===== src/rtl/mem_port_arbiter_if.sv =====
// Bundled fetch, load/store, memory and stall signals of the shared memory port.
// slave = arbiter side, master = requesters plus memory.
interface mem_port_arbiter_if #(
  parameter int ADDR_WIDTH = 32,
  parameter int DATA_WIDTH = 32
);
  logic                  if_req;
  logic [ADDR_WIDTH-1:0] if_addr;
  logic                  if_ready;
  logic [DATA_WIDTH-1:0] if_rdata;
  logic                  d_req;
  logic                  d_we;
  logic [ADDR_WIDTH-1:0] d_addr;
  logic [DATA_WIDTH-1:0] d_wdata;
  logic                  d_ready;
  logic [DATA_WIDTH-1:0] d_rdata;
  logic                  mem_en;
  logic                  mem_we;
  logic [ADDR_WIDTH-1:0] mem_addr;
  logic [DATA_WIDTH-1:0] mem_wdata;
  logic [DATA_WIDTH-1:0] mem_rdata;
  logic                  stall;

  modport slave (
    input  if_req, if_addr, d_req, d_we, d_addr, d_wdata, mem_rdata,
    output if_ready, if_rdata, d_ready, d_rdata,
           mem_en, mem_we, mem_addr, mem_wdata, stall
  );

  modport master (
    output if_req, if_addr, d_req, d_we, d_addr, d_wdata, mem_rdata,
    input  if_ready, if_rdata, d_ready, d_rdata,
           mem_en, mem_we, mem_addr, mem_wdata, stall
  );
endinterface


===== src/rtl/mem_port_arbiter.sv =====
// Fetch vs load/store arbiter for a single-port memory: IDLE/ISSUE/WAIT/RESP
// sequencing, anti-starvation for fetch, completion pulses and core stall.
module mem_port_arbiter #(
  parameter int ADDR_WIDTH   = 32,
  parameter int DATA_WIDTH   = 32,
  parameter int MEM_LATENCY  = 1,
  parameter int STARVE_LIMIT = 4
) (
  input logic               clk,
  input logic               reset,
  mem_port_arbiter_if.slave bus
);
  localparam int SW = $clog2(STARVE_LIMIT + 1);
  localparam int CW = $clog2(MEM_LATENCY + 1);

  typedef enum logic [1:0] {S_IDLE, S_ISSUE, S_WAIT, S_RESP} state_t;

  typedef struct packed {
    logic                  is_d;
    logic                  we;
    logic [ADDR_WIDTH-1:0] addr;
    logic [DATA_WIDTH-1:0] wdata;
  } cmd_t;

  state_t                r_state, w_next;
  cmd_t                  r_cmd;
  logic [SW-1:0]         r_streak;
  logic [CW-1:0]         r_cnt;
  logic [DATA_WIDTH-1:0] r_if_rdata, r_d_rdata;

  logic w_any_req, w_streak_max, w_grant_d, w_last_wait;
  logic w_mem_en, w_mem_we, w_if_ready, w_d_ready, w_stall;

  assign w_any_req    = bus.if_req | bus.d_req;
  assign w_streak_max = (r_streak == SW'(STARVE_LIMIT));
  // data has priority until fetch has waited through STARVE_LIMIT data grants
  assign w_grant_d    = bus.d_req & (~bus.if_req | ~w_streak_max);

  always_comb begin
    w_next      = r_state;
    w_last_wait = 1'b0;
    w_mem_en    = 1'b0;
    w_mem_we    = 1'b0;
    w_if_ready  = 1'b0;
    w_d_ready   = 1'b0;
    case (r_state)
      S_IDLE:  if (w_any_req) w_next = S_ISSUE;
      S_ISSUE: begin
        w_mem_en = 1'b1;
        w_mem_we = r_cmd.we;
        w_next   = S_WAIT;
      end
      S_WAIT: if (r_cnt == CW'(1)) begin
        w_last_wait = 1'b1;
        w_next      = S_RESP;
      end
      S_RESP: begin
        w_if_ready = ~r_cmd.is_d;
        w_d_ready  = r_cmd.is_d;
        w_next     = S_IDLE;
      end
      default: w_next = S_IDLE;
    endcase
    // gated by reset so every output reads 0 while reset is held
    w_stall = ~reset & ((bus.if_req & ~w_if_ready) | (bus.d_req & ~w_d_ready));
  end

  always_ff @(posedge clk or posedge reset) begin
    if (reset) r_state <= S_IDLE;
    else       r_state <= w_next;
  end

  always_ff @(posedge clk or posedge reset) begin
    if (reset) begin
      r_cmd      <= '0;
      r_streak   <= '0;
      r_cnt      <= '0;
      r_if_rdata <= '0;
      r_d_rdata  <= '0;
    end else begin
      if (r_state == S_IDLE && w_any_req) begin
        r_cmd.is_d  <= w_grant_d;
        r_cmd.we    <= w_grant_d & bus.d_we;
        r_cmd.addr  <= w_grant_d ? bus.d_addr : bus.if_addr;
        r_cmd.wdata <= w_grant_d ? bus.d_wdata : '0;
        if (w_grant_d && bus.if_req) begin
          if (!w_streak_max) r_streak <= r_streak + 1'b1;
        end else begin
          r_streak <= '0;
        end
      end
      if (r_state == S_ISSUE)     r_cnt <= CW'(MEM_LATENCY);
      else if (r_state == S_WAIT) r_cnt <= r_cnt - 1'b1;
      if (w_last_wait) begin
        if (!r_cmd.is_d)    r_if_rdata <= bus.mem_rdata;
        else if (!r_cmd.we) r_d_rdata  <= bus.mem_rdata;
      end
    end
  end

  assign bus.mem_en    = w_mem_en;
  assign bus.mem_we    = w_mem_we;
  assign bus.mem_addr  = r_cmd.addr;
  assign bus.mem_wdata = r_cmd.wdata;
  assign bus.if_ready  = w_if_ready;
  assign bus.if_rdata  = r_if_rdata;
  assign bus.d_ready   = w_d_ready;
  assign bus.d_rdata   = r_d_rdata;
  assign bus.stall     = w_stall;
endmodule


===== src/flat_wrapper.sv =====
// flat-port wrapper written by rule: the top's interface ports become plain ports
module mem_port_arbiter_flat 
#(
  parameter int ADDR_WIDTH   = 32,
  parameter int DATA_WIDTH   = 32,
  parameter int MEM_LATENCY  = 1,
  parameter int STARVE_LIMIT = 4
)
  (clk, reset, bus_if_req, bus_if_addr, bus_d_req, bus_d_we, bus_d_addr, bus_d_wdata, bus_mem_rdata, bus_if_ready, bus_if_rdata, bus_d_ready, bus_d_rdata, bus_mem_en, bus_mem_we, bus_mem_addr, bus_mem_wdata, bus_stall);
  mem_port_arbiter_if #(.ADDR_WIDTH(ADDR_WIDTH), .DATA_WIDTH(DATA_WIDTH)) bus_i ();
  input logic clk;
  input logic reset;
  input wire logic [$bits(bus_i.if_req)-1:0] bus_if_req;
  input wire logic [$bits(bus_i.if_addr)-1:0] bus_if_addr;
  input wire logic [$bits(bus_i.d_req)-1:0] bus_d_req;
  input wire logic [$bits(bus_i.d_we)-1:0] bus_d_we;
  input wire logic [$bits(bus_i.d_addr)-1:0] bus_d_addr;
  input wire logic [$bits(bus_i.d_wdata)-1:0] bus_d_wdata;
  input wire logic [$bits(bus_i.mem_rdata)-1:0] bus_mem_rdata;
  output wire logic [$bits(bus_i.if_ready)-1:0] bus_if_ready;
  output wire logic [$bits(bus_i.if_rdata)-1:0] bus_if_rdata;
  output wire logic [$bits(bus_i.d_ready)-1:0] bus_d_ready;
  output wire logic [$bits(bus_i.d_rdata)-1:0] bus_d_rdata;
  output wire logic [$bits(bus_i.mem_en)-1:0] bus_mem_en;
  output wire logic [$bits(bus_i.mem_we)-1:0] bus_mem_we;
  output wire logic [$bits(bus_i.mem_addr)-1:0] bus_mem_addr;
  output wire logic [$bits(bus_i.mem_wdata)-1:0] bus_mem_wdata;
  output wire logic [$bits(bus_i.stall)-1:0] bus_stall;
  assign bus_i.if_req = bus_if_req;
  assign bus_i.if_addr = bus_if_addr;
  assign bus_i.d_req = bus_d_req;
  assign bus_i.d_we = bus_d_we;
  assign bus_i.d_addr = bus_d_addr;
  assign bus_i.d_wdata = bus_d_wdata;
  assign bus_i.mem_rdata = bus_mem_rdata;
  assign bus_if_ready = bus_i.if_ready;
  assign bus_if_rdata = bus_i.if_rdata;
  assign bus_d_ready = bus_i.d_ready;
  assign bus_d_rdata = bus_i.d_rdata;
  assign bus_mem_en = bus_i.mem_en;
  assign bus_mem_we = bus_i.mem_we;
  assign bus_mem_addr = bus_i.mem_addr;
  assign bus_mem_wdata = bus_i.mem_wdata;
  assign bus_stall = bus_i.stall;
  mem_port_arbiter #(.ADDR_WIDTH(ADDR_WIDTH), .DATA_WIDTH(DATA_WIDTH), .MEM_LATENCY(MEM_LATENCY), .STARVE_LIMIT(STARVE_LIMIT)) u_core (.clk(clk), .reset(reset), .bus(bus_i));
endmodule

===== config.mk =====
export PLATFORM = ihp-sg13g2
export DESIGN_NAME = mem_port_arbiter_flat
export DESIGN_NICKNAME = d
export VERILOG_FILES = /design/src/rtl/mem_port_arbiter_if.sv /design/src/rtl/mem_port_arbiter.sv /design/src/flat_wrapper.sv
export SDC_FILE = /design/constraint.sdc
export NUM_CORES = 1
export LEC_CHECK = 0
export BUFFER_PORTS_ARGS = -buffer_cell sg13g2_buf_2
export CORE_MARGIN = 25
export CORE_UTILIZATION = 45
export DETAILED_ROUTE_END_ITERATION = 8
export PLACE_DENSITY = 0.79
export SLEW_MARGIN = 40
export SYNTH_ARGS = -nofsm -noshare
export SYNTH_HDL_FRONTEND = slang
export SYNTH_SLANG_ARGS = --single-unit

===== constraint.sdc =====
create_clock -name clk -period 3 [get_ports clk]
set_input_delay 0.3 -clock clk [delete_from_list [all_inputs] [get_ports clk]]
set_output_delay 0.3 -clock clk [all_outputs]
set_load 0.03 [all_outputs]

==> reports/results.ini, run 1 <==
[die]
die_h_um=205.6
initial_utilization_pct=46.46
die_x_um=205.6
dieArea_um2=42260
coreArea_um2=23440
tap_cells=0
num_io_pins=266
rows=40

[sta]
clock_skew_ps=8.461
max_freq_ghz=0.6045
hold_viol=0
period_minus_slack_ps=1654
final.setup.tns_ps=0
finalSetupViolCount=0
period_share_pct=55.14
relSlewSlack_pct=86.02
drv_fanout=1
worstMarginPinSlew_ps=350.5
rsz0062_at_grt=false
maxSlewViolCount=0

[clock_tree]
cts_setup_buffers=0
clock_latency_ps=360
cts-root-buf=buf_8
clock-sinks=136
cts_tree=done
cts_max_level=5
clkTransAtPathRegs_ps=30
cts_resized=0
cts_hold_buffers=0
clk_path_buf_depth=3
cts_buffers=49

[power]
vdd_drop_max_v=0.004198
power_w=0.008816
powerDensity_nw_per_um2=613.2
leakagePower_nw=701.8

[synthesis]
synthTopCellsByCount=dfrbpq_1 (136), mux2_1 (126), buf_1 (68), nand2_1 (40), o21ai_1 (39)
ys_seq_elements=136
synth_comb_area_leader=multiplexers
synthCells=491
synth.top_cell.area_share_pct=61.18
yosysWarnings=1
synthesis.area_um2=10890
synth.area.top_cells=dfrbpq_1 (61%), mux2_1 (21%), buf_1 (4.5%), o21ai_1 (3.2%), nand2_1 (2.7%)
synth_compound_area_share_pct=3.699
yosysUniqueCellTypes=23
synth_xor_area_share_pct=0.1333
synth_most_common_cell=dfrbpq_1
yosysSeqAreaShare_pct=61.18
synth_simple_gate_area_share_pct=4.415
synth_nets=624
synthMuxAreaShare_pct=21.36
syn_area_per_cell_um2=22.18
synth_ff_type=dfrbpq_1
yosysTopAreaCell=dfrbpq_1

[critical_path]
endpoint_kind=flip-flop
cp.arrival_ps=1890
crit_type=reg -> reg
cp_max_fo=8
startpoint_type=flip-flop
crit_required_ps=3240

[finish]
instances_no_fill=773
area_delta_synth_final_pct=32.02
drive_above_1_share_pct=41.14
nets=900
fillers=1100
antenna_cells=0

[global_route]
overflow=0
grt_max_degree=17
grt_pass1_wl_mm=37.26
grt.total_usage_pct=7.930
grt_pass1_vias=4795
antenna_found_initial=0

[placed_design]
gp_congestion=0.6128
portBuffers=265
hpwlAfterDp_mm=21.02
dp_cells=716

[status]
status=finished, violations left
violations=max-fanout violations

[run]
drv_cap=0

[routing]
drc=0
ant_nets=0
num_vias=4235
wl_per_cell_um=32.87
via_per_inst=5.479
wl_mm=25.41
drt_iter0_drc=125
dr.pass1.iters=4

[hold_path]
holdCritPathClass=in -> reg

==> cell usage in the layout, fill, tap and decap left out, drive strengths merged <==
master,synthesis,routed
nor2,4,4
and3,1,1
a21oi,4,4
and2,1,1
nor3,2,2
nor2b,3,3
a21o,1,1
nand3b,3,3
xor2,1,1
mux2,128,128
dfrbpq,136,136
nand2b,4,4
o21ai,39,39
buf,88,362
nand2,40,40
or2,1,1
inv,35,43
==> layer usage <==
metal   global-route usage (%)  up-vias  wire (µm)
Metal1                       -     2242          -
Metal2                   17.46     1971      12310
Metal3                   14.50       22      13050
Metal4                       0        0         48
Metal5                       0        -          0
==> through the flow <==
stage / instance area, µm² / util (%) / hold WS, ps / worst slack, ps
floorplan: 10890 / - / 260.5 / 169.7
global placement: 12830 / 54.73 / 272.3 / 1271
detailed placement: 12830 / 54.73 / 278.9 / 1215
CTS: 14380 / 61.33 / 96.55 / 1346
global route: 14380 / 61.33 / 92.89 / 1244
finish: 14380 / 61.33 / 115.7 / 1346
==> critical path, cell delays in order (launching register included) <==
cell	delay [ps]
dfrbpq_1	210
nand2b_1	120
o21ai_1	310
buf_1	290
buf_1	270
mux2_1	220
mux2_1	120
==> sequential cells by signal (all words and copies together) (netlist names) <==
signal and cells:
u_core.r_cmd 2, u_core.bus.mem_addr 32, u_core.r_state 2, u_core.bus.mem_wdata 32
u_core.bus.if_rdata 32, u_core.bus.d_rdata 32, u_core.r_cnt 1, u_core.r_streak 3
==> final timing paths <==
kind	endpoint	slack [ps]	from	cells past startpoint
setup / recovery	u_core.bus.mem_addr[21]	1350	u_core.r_streak[1]	6
hold / removal	u_core.bus.mem_wdata[31]	120	bus_d_wdata[31]	3
setup reg to reg	u_core.bus.mem_addr[21]	1350	u_core.r_streak[1]	6
hold reg to reg	u_core.bus.mem_wdata[31]	280	u_core.bus.mem_wdata[31]	2
max in group asynchronous	u_core.bus.if_rdata[4]	1940	reset	5
min in group asynchronous	u_core.bus.mem_wdata[8]	300	reset	2
==> report_power, final <==
group	switching [W]	internal, W	total (W)
Clock	0.000634	0.00158	0.00222
Combinational	0.00150	0.00112	0.00262
Sequential	0.000318	0.00366	0.00398
Total	0.00246	0.00636	0.00882
==> logic make-up (layout without fill, tap and decap cells) <==
| logic type | Yosys count | after routing |
|---|---|---|
| multiplexers | 128 | 128 |
| XOR/XNOR | 1 | 1 |
| AND/OR/NAND/NOR | 59 | 59 |
| AO/OA/AOI/OAI | 44 | 44 |
| buffers and inverters | 123 | 405 |
| flip-flops | 136 | 136 |
==> final cells by class <==
type / instances / area, µm² / share of cell area, %
clock inverter: 8 / 43.55 / 0.3029
multi-input combinational: 232 / 3224 / 22.43
sequential: 136 / 6662 / 46.34
timing repair buffer: 313 / 2752 / 19.14
clock buffer: 49 / 1504 / 10.46
inverter: 35 / 190.5 / 1.325
Note: power is estimated with default switching activity, not from simulation.
==> run 2: changes to the inputs <==
- ABC_AREA: unset -> 1
- CORE_UTILIZATION: 45 -> 50
- PLACE_DENSITY: 0.79 -> 0.81
- clock period: 3 -> 1.7 ns (I/O delays scaled with it)
==> reports/results.ini, run 2 <==
[status]
status=finished, violations left
violations=max-fanout violations

[finish]
nets=1265
layout_common_cells=buf_2 (272), inv_1 (144), nand2_1 (143), dfrbpq_1 (136), buf_1 (76)
final_cell_area_um2=16280
fillers=1010
antenna_cells=0
layout_commonest_cell=buf_2
instances_no_fill=1138
area_delta_synth_final_pct=38.60
drive_above_1_share_pct=29.26

[routing]
drt_iter0_drc=425
ant_nets=0
wl_mm=32.94
num_vias=6217
wl_per_cell_um=28.95
via_per_inst=5.463
dr.pass1.iters=4
drc=0

[die]
dieArea_um2=41310
coreArea_um2=23080
die_x_um=203.3
tap_cells=0
die_h_um=203.3
num_io_pins=266
initial_utilization_pct=50.88
rows=40

[sta]
period_minus_slack_ps=1304
hold_viol=0
final.setup.tns_ps=0
period_share_pct=76.69
rsz0062_at_grt=false
relSlewSlack_pct=86.81
drv_fanout=1
max_freq_ghz=0.7670
finalSetupViolCount=0
worstMarginPinSlew_ps=330.7
clock_skew_ps=10.87
maxSlewViolCount=0

[synthesis]
syn_area_per_cell_um2=15.19
synth.area.top_cells=dfrbpq_1 (57%), nand2_1 (8.8%), inv_1 (6.4%), nand3_1 (5.0%), a21oi_1 (4.8%)
yosysWarnings=1
yosysUniqueCellTypes=20
synthTopCellsByCount=nand2_1 (143), inv_1 (137), dfrbpq_1 (136), buf_1 (75), nor2_1 (68)
synth_nets=906
ys_seq_elements=136
yosysSeqAreaShare_pct=56.74
synthesis.area_um2=11740
synth_most_common_cell=nand2_1
yosysTopAreaCell=dfrbpq_1
synth_ff_type=dfrbpq_1
synthCells=773
synth.top_cell.area_share_pct=56.74

[critical_path]
cp_max_fo=8
crit_type=reg -> reg
r2r_slack_ps=400
crit_required_ps=1930
reg2reg_from=u_core.r_state[1]
startpoint_type=flip-flop
reg2reg_to=u_core.bus.if_rdata[13]
cp.arrival_ps=1540
rr_worst_depth=8
endpoint_kind=flip-flop

[clock_tree]
clock-sinks=136
cts_setup_buffers=0
cts_tree=done
cts_hold_buffers=63
clk_path_buf_depth=3
cts_buffers=49
cts_max_level=5
cts-root-buf=buf_8
clkTransAtPathRegs_ps=30
cts_resized=0
clock_latency_ps=370

[placed_design]
gp_congestion=0.6120
place_area_um2=13680
portBuffers=265
dp_cells=1017
hpwlAfterDp_mm=22.58

[hold_path]
min_delay_path_depth=3
min_to=u_core.r_streak[2]
holdCritPathClass=in -> reg
min-delay-start=bus_if_req

[power]
leakagePower_nw=575.0
powerDensity_nw_per_um2=915.4
vdd_drop_max_v=0.01756

[run]
drv_cap=0

[global_route]
grt_pass1_wl_mm=48.69
antenna_found_initial=0
grt_pass1_vias=6292
overflow=0
grt.total_usage_pct=10.56
grt_max_degree=17

[run 2: cell count changes after synthesis, sizes merged, moves of 3 or more]
| cell | change |
|---|---|
| a21oi | +58 |
| nand2 | +107 |
| nand2b | -4 |
| mux2 | -126 |
| nor2 | +68 |
| inv | +104 |
| nand3 | +65 |
| buf | +16 |
| nand3b | -3 |
[run 2: final cells by class]
class / instances / area [µm²] / share of cell area, %
inverter: 139 / 762.0 / 4.682
multi-input combinational: 394 / 3239 / 19.90
timing repair buffer: 412 / 4064 / 24.97
clock inverter: 8 / 43.55 / 0.2676
clock buffer: 49 / 1504 / 9.242
sequential: 136 / 6662 / 40.94
[run 2: logic make-up after synthesis]
logic type | synth area share [%]
flops | 56.74
compound gates | 7.880
xor+xnor | 0.1236
simple gates | 19.27
mux | 0.3090
buf+inv | 15.68
[run 2: worst max-delay path, cell delays in order, from the launching register on]
cell and delay, ps:
dfrbpq_1 200, inv_2 50, nor2_2 70, nand2_2 70, nor2_1 280, buf_2 210, buf_1 160, nor2_1 60
a21oi_1 80
[run 2: worst max path at each step]
stage | start | to | cells after the start
floorplan | reset | u_core.bus.d_rdata[0] | 1
global placement | u_core.r_state[1] | u_core.bus.if_rdata[31] | 8
detailed placement | u_core.r_state[1] | u_core.bus.if_rdata[1] | 8
CTS | u_core.r_state[1] | u_core.bus.if_rdata[13] | 8
global route | u_core.r_state[1] | u_core.bus.if_rdata[1] | 8
finish | u_core.r_state[1] | u_core.bus.if_rdata[13] | 8
[run 2: metrics by stage]
stage                     worst slack [ps]  power [W]  util (%)  hold slack, ps
final                                396.2    0.01490     70.52           37.12
after global routing                 284.6    0.01554     70.52           28.63
after CTS                            430.3    0.01483     70.45          0.7038
after detailed placement             445.5    0.01074     59.28           280.6
after global placement               492.1    0.01064     59.28           276.5
after floorplan                      134.7   0.009413         -           265.5
[run 2: metal layers]
metal | GRT usage (%) | wire, µm | vias to the layer above | part of all wire [%]
Metal5 | 0 | 0 | - | 0
Metal4 | 0.3490 | 1562 | 0 | 4.7
Metal3 | 15.62 | 13710 | 211 | 42
Metal2 | 27.63 | 17670 | 2865 | 54
Metal1 | - | - | 3141 | -
[run 2: report_power, final]
| part | switching, W | total [W] | internal (W) |
|---|---|---|---|
| clock | 0.00118 | 0.00398 | 0.00280 |
| combinational | 0.00279 | 0.00424 | 0.00144 |
| sequential | 0.000507 | 0.00668 | 0.00617 |
| total | 0.00448 | 0.0149 | 0.0104 |
